## src/rtl/alu_result_bcd.sv

```systemverilog
// Captures one ALU result and converts it to sign plus BCD digits for the display driver.
// Conversion is double dabble, one shift per clock. Divide results convert as two independent 2-digit values.
module alu_result_bcd #(
    parameter int WIDTH = 6
) (
    input  logic                 clock,
    input  logic                 reset_n,
    input  logic                 start,
    input  logic [1:0]           func,
    input  logic [2*WIDTH-1:0]   result,
    input  logic                 overflow,
    output logic                 busy,
    output logic                 done,
    output logic [15:0]          bcd,
    output logic                 neg_hi,
    output logic                 neg_lo,
    output logic                 ovf_out,
    output logic [1:0]           func_out
);

    localparam int RW = 2 * WIDTH;
    localparam int CW = $clog2(RW + 1);

    localparam logic [0:0] S_IDLE = 1'b0;
    localparam logic [0:0] S_CONV = 1'b1;

    localparam logic [1:0] F_MUL = 2'b10;
    localparam logic [1:0] F_DIV = 2'b11;

    logic [0:0]      state_q, state_d;
    logic [CW-1:0]   cnt_q, cnt_d;
    logic [RW-1:0]   mag_q, mag_d;
    logic [15:0]     work_q, work_d;
    logic [1:0]      func_c_q, func_c_d;
    logic            ovf_c_q, ovf_c_d;
    logic            neg_hi_c_q, neg_hi_c_d;
    logic            neg_lo_c_q, neg_lo_c_d;

    logic [15:0]     bcd_q, bcd_d;
    logic            neg_hi_q, neg_hi_d;
    logic            neg_lo_q, neg_lo_d;
    logic            ovf_out_q, ovf_out_d;
    logic [1:0]      func_out_q, func_out_d;
    logic            done_q, done_d;

    logic [WIDTH-1:0] lo_fld, hi_fld;
    logic [WIDTH-1:0] lo_mag, hi_mag;
    logic [RW-1:0]    full_mag;
    logic [15:0]      adj;

    // Add 3 to every digit of 5 or more so the following shift carries correctly in decimal.
    function automatic logic [15:0] add3_digits(input logic [15:0] w);
        logic [15:0] r;
        r = w;
        for (int i = 0; i < 4; i++) begin
            if (w[i*4 +: 4] >= 4'd5) begin
                r[i*4 +: 4] = w[i*4 +: 4] + 4'd3;
            end
        end
        return r;
    endfunction

    // Two's complement magnitudes stay unsigned, so the most negative value maps to 2^(n-1).
    always_comb begin
        lo_fld   = result[WIDTH-1:0];
        hi_fld   = result[RW-1:WIDTH];
        lo_mag   = lo_fld[WIDTH-1] ? (~lo_fld + WIDTH'(1)) : lo_fld;
        hi_mag   = hi_fld[WIDTH-1] ? (~hi_fld + WIDTH'(1)) : hi_fld;
        full_mag = result[RW-1] ? (~result + RW'(1)) : result;
        adj      = add3_digits(work_q);
    end

    always_comb begin
        state_d    = state_q;
        cnt_d      = cnt_q;
        mag_d      = mag_q;
        work_d     = work_q;
        func_c_d   = func_c_q;
        ovf_c_d    = ovf_c_q;
        neg_hi_c_d = neg_hi_c_q;
        neg_lo_c_d = neg_lo_c_q;
        bcd_d      = bcd_q;
        neg_hi_d   = neg_hi_q;
        neg_lo_d   = neg_lo_q;
        ovf_out_d  = ovf_out_q;
        func_out_d = func_out_q;
        done_d     = 1'b0;

        case (state_q)
            S_IDLE: begin
                if (start) begin
                    state_d  = S_CONV;
                    work_d   = '0;
                    func_c_d = func;
                    case (func)
                        F_MUL: begin
                            mag_d      = full_mag;
                            neg_hi_c_d = result[RW-1];
                            neg_lo_c_d = 1'b0;
                            ovf_c_d    = 1'b0;
                            cnt_d      = CW'(RW);
                        end
                        F_DIV: begin
                            mag_d      = {hi_mag, lo_mag};
                            neg_hi_c_d = hi_fld[WIDTH-1];
                            neg_lo_c_d = lo_fld[WIDTH-1];
                            ovf_c_d    = 1'b0;
                            cnt_d      = CW'(WIDTH);
                        end
                        default: begin
                            // Left-align so the shared MSB tap feeds the dabble register.
                            mag_d      = {lo_mag, {WIDTH{1'b0}}};
                            neg_hi_c_d = lo_fld[WIDTH-1];
                            neg_lo_c_d = 1'b0;
                            ovf_c_d    = overflow;
                            cnt_d      = CW'(WIDTH);
                        end
                    endcase
                end
            end

            S_CONV: begin
                if (func_c_q == F_DIV) begin
                    work_d = {adj[14:8], mag_q[RW-1], adj[6:0], mag_q[WIDTH-1]};
                    mag_d  = {mag_q[RW-2:WIDTH], 1'b0, mag_q[WIDTH-2:0], 1'b0};
                end else begin
                    work_d = {adj[14:0], mag_q[RW-1]};
                    mag_d  = {mag_q[RW-2:0], 1'b0};
                end
                cnt_d = cnt_q - CW'(1);

                if (cnt_q == CW'(1)) begin
                    state_d    = S_IDLE;
                    done_d     = 1'b1;
                    bcd_d      = work_d;
                    neg_hi_d   = neg_hi_c_q;
                    neg_lo_d   = neg_lo_c_q;
                    ovf_out_d  = ovf_c_q;
                    func_out_d = func_c_q;
                end
            end

            default: begin
                state_d = S_IDLE;
            end
        endcase
    end

    always_ff @(posedge clock) begin
        if (!reset_n) begin
            state_q    <= S_IDLE;
            cnt_q      <= '0;
            mag_q      <= '0;
            work_q     <= '0;
            func_c_q   <= '0;
            ovf_c_q    <= 1'b0;
            neg_hi_c_q <= 1'b0;
            neg_lo_c_q <= 1'b0;
            bcd_q      <= '0;
            neg_hi_q   <= 1'b0;
            neg_lo_q   <= 1'b0;
            ovf_out_q  <= 1'b0;
            func_out_q <= '0;
            done_q     <= 1'b0;
        end else begin
            state_q    <= state_d;
            cnt_q      <= cnt_d;
            mag_q      <= mag_d;
            work_q     <= work_d;
            func_c_q   <= func_c_d;
            ovf_c_q    <= ovf_c_d;
            neg_hi_c_q <= neg_hi_c_d;
            neg_lo_c_q <= neg_lo_c_d;
            bcd_q      <= bcd_d;
            neg_hi_q   <= neg_hi_d;
            neg_lo_q   <= neg_lo_d;
            ovf_out_q  <= ovf_out_d;
            func_out_q <= func_out_d;
            done_q     <= done_d;
        end
    end

    assign busy     = (state_q == S_CONV);
    assign done     = done_q;
    assign bcd      = bcd_q;
    assign neg_hi   = neg_hi_q;
    assign neg_lo   = neg_lo_q;
    assign ovf_out  = ovf_out_q;
    assign func_out = func_out_q;

endmodule

```

## config.mk

```make
export PLATFORM = ihp-sg13g2
export DESIGN_NAME = alu_result_bcd
export DESIGN_NICKNAME = d
export VERILOG_FILES = /design/src/rtl/alu_result_bcd.sv
export SDC_FILE = /design/constraint.sdc
export NUM_CORES = 1
export LEC_CHECK = 0
export BUFFER_PORTS_ARGS = -buffer_cell sg13g2_buf_4
export CORE_MARGIN = 24
export CORE_UTILIZATION = 40
export DETAILED_ROUTE_END_ITERATION = 8
export PLACE_DENSITY = 0.69
export SYNTH_ARGS = -nofsm -noshare
export SYNTH_HDL_FRONTEND = slang
export SYNTH_SLANG_ARGS = --single-unit
```

## constraint.sdc

```tcl
create_clock -name clock -period 2.4 [get_ports clock]
set_input_delay 0.48 -clock clock [delete_from_list [all_inputs] [get_ports clock]]
set_output_delay 0.48 -clock clock [all_outputs]
set_load 0.05 [all_outputs]
```

=== After elaboration in Yosys (flattened, before gate mapping) ===
Cells that the tools add are included.

* Input bits: 18
* Register bits: 60
* Word-level logic and storage cells: 63
* Output and inout port bits: 23

* Add/subtract/negate cells: 8
* $lt $le $gt $ge: 4
* Eq/ne operators: 5
* Reduce and logical (&&, ||, !) cells: 4
* Mux-type cells: 24
* Bitwise gates (word level): 4

{| class="wikitable"
|+ Operators with widths
! cell !! count
|-
| $pmux 12 s2 || 2
|-
| $pmux 16 s2 || 1
|-
| $mux 12 || 2
|-
| $mux 4 || 5
|-
| $ge 4x3->1 const B || 4
|-
| $mux 16 || 1
|-
| $add 12x1->12 const B || 1
|-
| $add 4x2->4 const B || 3
|-
| $add 6x1->6 const B || 2
|-
| $mux 6 || 2
|-
| $not 12->12 || 1
|-
| $not 6->6 || 2
|-
| $mux 9 || 1
|-
| $pmux 4 s2 || 1
|-
| $mux 7 || 1
|-
| $eq 2x2->1 const B || 3
|-
| $mux 1 || 6
|-
| $reduce_and 2->1 || 3
|-
| $eq 4x1->1 const B || 1
|-
| $sub 4x1->4 const B || 1
|-
| $add 3x2->3 const B || 1
|-
| $mux 3 || 1
|-
| $ne 2x2->1 const B || 1
|-
| $pmux 1 s2 || 1
|-
| 2 further kinds || 2
|}

=== Depth between registers and ports, before layout ===
Gate-level depths: netlist (run 1).

* Depth after elaboration: 6
* Depth in mapped cells: 8
* Mapped depth without buffers: 5

=== Worst setup path before layout (run 1) ===
OpenSTA, ideal clock, no wires.

* Path type: input to register
* From: in result[0]
* To: reg mag_q[10]
* Required time: 2.262 ns
* Setup time: 0.138 ns
* Stages: 5
* Setup slack: 1.121 ns
* Path buffers: 0
* Data arrival time: 1.141 ns
* Cell sequence: nor4_2 -> a22oi_1 -> nand3b_1 -> a21o_1 -> a221oi_1

* Word-level cells in the longest chain between the ends: 6
* Elaborated cells between the ends (all ways): 9
* Those cells by class: add/sub (2); mux (5); bitwise (2)

{| class="wikitable"
|+ RTL lines
! what !! line !! RTL
|-
| start: declaration || 10 || <nowiki>input logic [2*WIDTH-1:0] result,</nowiki>
|-
| $not 12->12 or $not 6->6 (tied branches) || 69, 67 ||
|-
| $add 12x1->12 or $add 6x1->6 (tied branches) || 69, 67 ||
|-
| $mux 12 or $mux 6 (tied branches) || 69, 67 ||
|-
| $pmux 12 s2 * || 95 || <nowiki>case (func)</nowiki>
|-
| $mux 12 * || 91 || <nowiki>if (start) begin</nowiki>
|-
| $pmux 12 s2 * || 89 || <nowiki>case (state_q)</nowiki>
|-
| end signal: assignment || 168 || <nowiki>mag_q <= mag_d;</nowiki>
|-
| end: declaration || 32 || <nowiki>logic [RW-1:0] mag_q, mag_d;</nowiki>
|}

Mark *: on every way between the ends. The rest lies on a longest branch, timed or not. The select of a mux whose other input is x is not followed.
A chain may end at the register's enable or synchronous reset.

=== Final worst setup path (run 1) ===
* From: reg state_q (netlist: busy)
* To: reg bcd_q[3] (netlist: bcd[3])

* Word-level cells in the longest chain between the ends: 1

{| class="wikitable"
|+ RTL lines
! what !! line !! RTL
|-
| start: declaration || 30 || <nowiki>logic [0:0] state_q, state_d;</nowiki>
|-
| start signal: assignment || 166 || <nowiki>state_q <= state_d;</nowiki>
|-
| $reduce_and 2->1 (no line) || - ||
|-
| end signal: assignment || 159 || <nowiki>bcd_q <= '0;</nowiki>
|-
| end signal: assignment || 174 || <nowiki>bcd_q <= bcd_d;</nowiki>
|-
| end: declaration || 39 || <nowiki>logic [15:0] bcd_q, bcd_d;</nowiki>
|}

No other way between the ends.

==> flow_summary.yaml, run 1 <==
grt:
  grt.total_usage_pct: 5.42
  antenna_found_initial: 0
  grt_max_degree: 17
  busiest_layer: "Metal2"
  grt_pass1_vias: 3153
  grt_use_metal4_pct: 0
  grt_overflow: 0
  grtUsagemetal2_pct: 13.2
  use_metal3_pct: 8.94
  grt_pass1_wl_mm: 18.6
routing:
  drtIter0Drc: 177
  wl_per_cell_um: 20.9
  drt-total-wl_mm: 11.4
  postRouteAntennaNets: 0
  drc: 0
  avgViaCountPerCell: 5.76
  vias: 3129
  first_pass_iters: 4
placed_design:
  dpl.hpwl_mm: 8.76
  gp_congestion: 0.501
  port_buffers: 40
min_path:
  min_path_type: "flip-flop to flip-flop"
clock_network:
  cts.reportedPaths.clkPinSlew_ns: 0.03
  cts_made_buffers: 17
  cts_resized: 0
  cts_tree: "built"
  cts_num_sinks: 60
  cts_root_buffer: "buf_4"
  h-tree-depth: 4
  cts_buffer_depth: 2
  post-cts-setup-buffers: 0
  cts-hold-fix-buffers: 0
  clk_latency_ns: 0.33
worst_setup_path:
  crit_path_end_kind: "flip-flop"
  required_ns: 2.61
  critPathLaunchType: "flip-flop"
  cp_max_fo: 8
  worstPathArrival_ns: 1.70
  path_class: "flip-flop to flip-flop"
synthesis:
  synth_seq_area_share_pct: 47.5
  yosys_warnings: 1
  syn_avg_cell_area_sq_um: 15.0
  ys_types: 29
  syn_inst: 414
  yosys_register_bits: 60
  synth.cell_area_sq_um: 6190
status:
  violations: "max-fanout violations"
  status: "complete, but fails checks"
final_layout:
  most-common-layout-cells: "61 x a21oi_1, 60 x dfrbpq_1, 60 x tiehi"
  regArea_sq_um: 2940
  layout.nets: 559
  mostFrequentLayoutCell: "a21oi_1"
  nFillCells: 898
  antennaDiodeCount: 0
  multiInputGateArea_sq_um: 2940
  drive_gt1_share_pct: 11.0
  area_growth_pct: 23.3
sta:
  slew_violations: 0
  skew_ns: 0.00878
  worst_pin_slew_ns: 0.448
  relSlewSlack_pct: 82.1
  tns_ns: 0
  period_minus_slack_ns: 1.48
  finalHoldViolCount: 0
  setup_viol: 0
  drv_fanout: 1
  rsz0062_at_grt: "false"
  layout_worst_path_cycle_share_pct: 61.9
  fmax_ghz: 0.674
pwr:
  ir_drop_mv: 6.45
  fin_total_pwr_uw: 2390
  p_leak_uw: 0.496
  cellPowerDensity_nw_per_um2: 313
die:
  die_h_um: 172
  die_area_sq_um: 29700
  initial_core_util_pct: 41.2
  n_tap_cell: 0
  fp-row-count: 32
  io_pins: 41
  core_sq_um: 15000
  dieWidth_um: 172
run:
  maxCapViolations: 0
==> synth_stat cells, drive strengths merged <==
library cell   n  area (sq um)
a21oi         61           553
dfrbpq        60          2940
nor2          41           298
o21ai         39           354
nand2         37           269
buf           28           247
nand3         26           236
nand2b        15           136
nor2b         14           127
nor3          14           127
inv           12          65.3
a22oi         11           119
xnor2         11           160
a221oi         8           116
and2           8          72.6
a21o           6          76.2
nand3b         6          76.2
nor4           4          54.4
or2            4          38.1
mux2           3          54.4
xor2           2          29.0
nand4          1          10.9
or3            1          12.7
or4            1          16.3
tiehi          1          7.26
==> path summary, 6_finish.rpt <==
check                           startpoint  endpoint  slack (ns)  cells after the start
worst max-delay path                  busy    bcd[3]        0.92                      7
worst min-delay path            neg_lo_c_q    neg_lo        0.29                      2
worst max register to register        busy    bcd[3]        0.92                      7
worst min register to register  neg_lo_c_q    neg_lo        0.29                      2
==> layout make-up <==
cell class	instances	share of cell area, %
flip-flops and latches	60	38.5
multi-input cells	313	38.4
repair buffers	77	11.1
tie cells	60	5.70
clock buffers	17	5.13
inverters	12	0.855
clock inverters	4	0.285
==> per-layer routing <==
metal | part of all wire, % | wire length [um] | vias up
Metal1 | - | - | 1682
Metal5 | 0 | 0 | -
Metal4 | 2.0 | 231 | 0
Metal2 | 51 | 5840 | 1394
Metal3 | 47 | 5290 | 53
==> state kept, by name, indices dropped and copies added, names as in the netlist <==
| name | flops |
|---|---|
| func_out | 2 |
| ovf_c_q | 1 |
| mag_q | 12 |
| work_q | 16 |
| func_c_q | 2 |
| neg_lo_c_q | 1 |
| neg_hi_c_q | 1 |
| bcd | 16 |
| neg_lo | 1 |
| cnt_q | 4 |
| done | 1 |
| busy | 1 |
| neg_hi | 1 |
| ovf_out | 1 |
==> stage by stage <==
stage | setup slack (ns) | cells | util (%) | hold slack, ns | cell area [sq um]
detailed placement | 0.913 | 522 | 48.0 | 0.289 | 7220
global placement | 0.973 | 522 | 48.0 | 0.287 | 7220
CTS | 0.908 | 543 | 50.8 | 0.297 | 7640
finish | 0.916 | 543 | 50.8 | 0.292 | 7640
global route | 0.673 | 543 | 50.8 | 0.313 | 7640
floorplan | 1.12 | 473 | - | 0.264 | 6620
==> report_power, final <==
group	internal, uW	switching (uW)
Combinational	72.3	116
Sequential	1390	14.9
Clock	506	283
==> worst max-delay path: stages, from the launching register on <==
cell and delay [ns]:
dfrbpq_1 0.26, nand2b_1 0.11, nor4_1 0.37, buf_1 0.24
buf_1 0.18, nor2_1 0.06, a21oi_1 0.07, and2_1 0.09
==> cells by family (layout without fill, tap and decap cells) <==
| logic type | after synthesis | after routing | synth area share [%] |
|---|---|---|---|
| buf+inv | 40 | 110 | 5.04 |
| xor+xnor | 13 | 13 | 3.05 |
| compound gates | 125 | 125 | 19.7 |
| other cells | 1 | 60 | 0.117 |
| flops | 60 | 60 | 47.5 |
| simple gates | 172 | 172 | 23.8 |
| mux | 3 | 3 | 0.879 |
Note: power is estimated with default switching activity, not from simulation.
==> run 2, diff against run 1 <==
- PLACE_DENSITY: 0.69 -> 0.71
- clock period: 2.4 -> 1.3 ns (I/O delays scaled with it)
==> flow_summary.yaml, run 2 (same netlist as run 1, synthesis figures left out) <==
status:
  status: "complete, but fails checks"
  violations: "max-fanout violations"
die:
  die_area_sq_um: 29700
  fp-row-count: 32
  core_sq_um: 15000
  io_pins: 41
  initial_core_util_pct: 41.2
  dieWidth_um: 172
  n_tap_cell: 0
  die_h_um: 172
final_layout:
  fin_cells: 548
  antennaDiodeCount: 0
  mostFrequentLayoutCell: "a21oi_1"
  multiInputGateArea_sq_um: 2940
  layout.nets: 564
  regArea_sq_um: 2940
  area_growth_pct: 24.3
  most-common-layout-cells: "61 x a21oi_1, 60 x dfrbpq_1, 60 x tiehi"
  stdcell_area_sq_um: 7700
  drive_gt1_share_pct: 12.0
  nFillCells: 879
routing:
  avgViaCountPerCell: 5.71
  first_pass_iters: 4
  route.metal3.wl_mm: 5.57
  wl_per_cell_um: 21.4
  drt-metal2-wl_mm: 6.00
  wl_metal4_um: 168
  drtIter0Drc: 197
  postRouteAntennaNets: 0
  drc: 0
  vias: 3127
  drt-total-wl_mm: 11.7
worst_setup_path:
  required_ns: 1.52
  path_class: "flip-flop to flip-flop"
  crit_cells: 7
  path_delay_family: "simple AND/OR/NAND/NOR gates"
  worstSetupStartpoint: "cnt_q[2]"
  cp_max_fo: 8
  slowest_stage: "dfrbpq_1"
  crit_path_end_kind: "flip-flop"
  r2r_cells: 7
  crit_buf_inv: 2
  critPathMaxStageDelay_ns: 0.20
  reg2reg_slack_ns: 0.17
  r2r_start: "cnt_q[2]"
  endpoint: "bcd[11]"
  worstPathArrival_ns: 1.35
  path_cells: "nand2b_1 > nor4_1 > buf_2 > buf_1 > nor2_1 > a21oi_1 > and2_1"
  critPathLaunchType: "flip-flop"
  rr_endpoint: "bcd[11]"
sta:
  setup_viol: 0
  period_minus_slack_ns: 1.13
  finalHoldViolCount: 0
  slew_violations: 0
  drv_fanout: 1
  rsz0062_at_grt: "false"
  tns_ns: 0
  hold-worst-slack_ns: 0.0992
  skew_ns: 0.00496
  fmax_ghz: 0.884
  relSlewSlack_pct: 88.4
  layout_worst_path_cycle_share_pct: 87.0
  worst_pin_slew_ns: 0.290
clock_network:
  cts-hold-fix-buffers: 0
  cts_tree: "built"
  cts_root_buffer: "buf_4"
  cts_num_sinks: 60
  clk_latency_ns: 0.34
  h-tree-depth: 4
  cts.reportedPaths.clkPinSlew_ns: 0.03
  cts_buffer_depth: 2
  cts_made_buffers: 17
pwr:
  ir_drop_mv: 7.94
  p_leak_uw: 0.495
  fin_total_pwr_uw: 4410
  cellPowerDensity_nw_per_um2: 573
placed_design:
  gp_congestion: 0.496
  placed_cells: 527
  port_buffers: 40
  dpl_cell_area_sq_um: 7280
  dpl.hpwl_mm: 9.12
grt:
  grt_pass1_wl_mm: 19.2
  grt_max_degree: 17
  grt_pass1_vias: 3215
  grt.total_usage_pct: 5.70
  grt_overflow: 0
  antenna_found_initial: 0
run:
  maxCapViolations: 0
min_path:
  min_path_type: "input port to flip-flop"
==> run 2: cell count changes in the layout (fill, tap and decap cells not counted), sizes merged <==
cell  change
buf       +5
==> run 2: what timing repair did <==
item                                   in CTS  in global routing
setup endpoints to repair                   0                  1
setup buffers                               0                  0
endpoints found under the hold margin       0                  0
gates resized for setup                     0                  1
==> run 2: area by class of cell <==
cell class / instances / area share, %
sequential: 60 / 38.2
clock inverter: 4 / 0.283
multi-input combinational: 313 / 38.1
clock buffer: 17 / 5.09
inverter: 12 / 0.848
tie: 60 / 5.66
timing repair buffer: 82 / 11.8
==> run 2: stage by stage <==
| stage | setup slack [ns] | utilization (%) |
|---|---|---|
| after floorplan | 0.142 | - |
| after detailed placement | 0.0868 | 48.4 |
| after global placement | 0.112 | 48.4 |
| after CTS | 0.117 | 51.2 |
| final | 0.169 | 51.2 |
| after global routing | 0.0441 | 51.2 |
==> run 2: worst reg2reg max path, delay by kind of cell, from the launching register on <==
kind                   cells  stage delay, ns
buffers and inverters      2            0.34
AO/OA/AOI/OAI              1            0.06
AND/OR/NAND/NOR            4            0.42
flip-flops                 1            0.20
==> run 2: power by group <==
group | total (uW) | internal, uW | switching [uW]
Clock | 1450 | 935 | 518
Sequential | 2600 | 2570 | 25.5
Combinational | 360 | 140 | 221
==> run 2: metal layers <==
| metal | part of all wire, % | vias up | GRT usage, % |
|---|---|---|---|
| Metal5 | 0 | - | 0 |
| Metal4 | 1.4 | 0 | 0 |
| Metal3 | 47 | 42 | 9.45 |
| Metal2 | 51 | 1390 | 13.8 |
| Metal1 | - | 1695 | - |
==> run 2: how the worst min path moves through the flow <==
stage          startpoint       end  slack (ns)  depth (start not counted)
3_5_place_dp   neg_hi_c_q    neg_hi        0.28                          2
6_report          reset_n  mag_q[4]         0.1                          3
2_1_floorplan    mag_q[6]  mag_q[7]        0.26                          2
3_3_place_gp     mag_q[6]  mag_q[7]        0.28                          2
4_1_cts           reset_n  mag_q[3]        0.08                          3
5_1_grt           reset_n  mag_q[2]        0.07                          3
==> run 3, diff against run 2 <==
- ABC_AREA: unset -> 1
- PLACE_DENSITY: 0.71 -> 0.64
==> flow_summary.yaml, run 3 <==
placed_design:
  dpl.hpwl_mm: 8.74
  gp_congestion: 0.498
  dp_slack_ns: 0.113
  port_buffers: 40
final_layout:
  drive_gt1_share_pct: 13.0
  mostFrequentLayoutCell: "nand2_1"
  final_core_util_pct: 52.0
  layout.nets: 564
  area_growth_pct: 25.3
  antennaDiodeCount: 0
  most-common-layout-cells: "95 x nand2_1, 60 x dfrbpq_1, 60 x tiehi"
synthesis:
  ys_types: 28
  ys_top_cells_by_count: "95 x nand2_1, 60 x dfrbpq_1, 56 x o21ai_1"
  syn_inst: 414
  synthTopCellsByArea: "dfrbpq_1 50%, nand2_1 12%, o21ai_1 8.6%"
  muxShareOfSynthArea_pct: 0
  synth_compound_area_share_pct: 18.6
  yosys_register_bits: 60
  synth.cell_area_sq_um: 5880
  synth_most_common_cell: "nand2_1"
  syn_avg_cell_area_sq_um: 14.2
  yosys.area_share.simple_pct: 20.9
  yosys_warnings: 1
  yosys.area.top_type: "dfrbpq_1"
  synth_comb_area_leader: "simple AND/OR/NAND/NOR gates"
  synth_seq_area_share_pct: 50.0
  synth_xor_area_share_pct: 2.71
  synth_top_flop_cell: "dfrbpq_1"
  yosysTopAreaCellShare_pct: 50.0
worst_setup_path:
  slowest_stage: "dfrbpq_1"
  r2r_cells: 7
  crit_cells: 7
  r2r_start: "cnt_q[2]"
  path_delay_family: "simple AND/OR/NAND/NOR gates"
  cp_max_fo: 8
  crit_path_end_kind: "flip-flop"
  worstPathArrival_ns: 1.34
  required_ns: 1.51
  critPathLaunchType: "flip-flop"
  path_class: "flip-flop to flip-flop"
  rr_endpoint: "bcd[15]"
  critPathMaxStageDelay_ns: 0.20
  reg2reg_slack_ns: 0.17
  crit_top_cell: "inv_1"
  path_cells: "nor4_1 > nand2_1 > inv_1 > nor2_2 > inv_1 > buf_2 > o21ai_1"
  crit_buf_inv: 3
sta:
  setup_viol: 0
  rsz0062_at_grt: "false"
  drv_fanout: 1
  slew_violations: 0
  worst_slack_ns: 0.168
  worst_pin_slew_ns: 0.233
  skew_ns: 0.00483
  layout_worst_path_cycle_share_pct: 87.1
  fmax_ghz: 0.883
  finalHoldViolCount: 0
  tns_ns: 0
  period_minus_slack_ns: 1.13
  relSlewSlack_pct: 90.7
  hold-worst-slack_ns: 0.106
die:
  die_area_sq_um: 28700
  initial_core_util_pct: 41.5
  core_sq_um: 14200
  io_pins: 41
  die_h_um: 169
  n_tap_cell: 0
  dieWidth_um: 169
  fp-row-count: 31
run:
  maxCapViolations: 0
grt:
  grt_pass1_vias: 2932
  grt_overflow: 0
  grt.total_usage_pct: 5.37
  grt_pass1_wl_mm: 17.6
  grt_max_degree: 17
  antenna_found_initial: 0
clock_network:
  cts_resized: 0
  cts_made_buffers: 17
  cts_tree: "built"
  post-cts-setup-buffers: 0
  clk_latency_ns: 0.33
  cts.reportedPaths.clkPinSlew_ns: 0.03
  cts_root_buffer: "buf_4"
  cts-hold-fix-buffers: 0
  cts_num_sinks: 60
  h-tree-depth: 4
  cts_buffer_depth: 2
min_path:
  min_path_cells: 3
  worstHoldStart: "overflow"
  min_to: "ovf_c_q"
  min_path_type: "input port to flip-flop"
routing:
  first_pass_iters: 4
  drc: 0
  postRouteAntennaNets: 0
  avgViaCountPerCell: 5.25
  vias: 2877
  drtIter0Drc: 194
  wl_per_cell_um: 19.6
  drt-total-wl_mm: 10.7
status:
  violations: "max-fanout violations"
  status: "complete, but fails checks"
pwr:
  ir_drop_mv: 18.0
  cellPowerDensity_nw_per_um2: 584
  p_leak_uw: 0.458
-- run 3: cell types whose count changed in the layout (fill, tap and decap cells not counted), moves of 13 or more --
cell	change
nand2_1	+58
inv_1	+41
nor2_1	-18
o21ai_1	+17
a21oi_1	-15
nand3_1	-14
nor2b_1	-13
-- run 3: area by class of cell --
class | instances | area [sq um]
multi-input combinational | 284 | 2490
clock inverter | 4 | 21.8
fill | 837 | 6810
tie | 60 | 435
inverter | 54 | 296
timing repair buffer | 69 | 798
clock buffer | 17 | 392
sequential | 60 | 2940
-- run 3: routing by layer --
metal	vias up	GRT usage, %	wire length [um]
Metal4	0	0	194
Metal3	34	7.92	4430
Metal2	1237	14.3	6110
Metal1	1606	-	-
Metal5	-	0	0
-- run 3: how the worst max path moves through the flow --
stage / start / to
2_1_floorplan: busy / bcd[11]
3_3_place_gp: result[0] / mag_q[7]
3_5_place_dp: result[0] / mag_q[7]
4_1_cts: cnt_q[1] / bcd[15]
5_1_grt: cnt_q[1] / bcd[1]
6_report: cnt_q[2] / bcd[15]
-- run 3: worst reg2reg max path: stages, from the launching register on --
cell and delay [ns]:
dfrbpq_1 0.20, nor4_1 0.19, nand2_1 0.13, inv_1 0.06
nor2_2 0.05, inv_1 0.12, buf_2 0.17, o21ai_1 0.08
-- run 3: where the power goes --
group          internal (uW)  switching [uW]
clock network            933             512
registers               2550            19.1
logic                    101             184
-- run 3: cells by family (layout without fill, tap and decap cells) --
kind of cell | count (synthesis) | count (layout)
XOR/XNOR | 11 | 11
AND/OR/NAND/NOR | 156 | 156
buffers and inverters | 69 | 144
other | 1 | 60
AO/OA/AOI/OAI | 117 | 117
flip-flops | 60 | 60
-- run 3: through the flow --
| step | cell area (sq um) | std cells | power, uW |
|---|---|---|---|
| final | 7370 | 548 | 4300 |
| after global placement | 6950 | 527 | 2870 |
| after detailed placement | 6950 | 527 | 2880 |
| after CTS | 7370 | 548 | 4330 |
| after global routing | 7370 | 548 | 4460 |
| after floorplan | 6310 | 473 | 2770 |
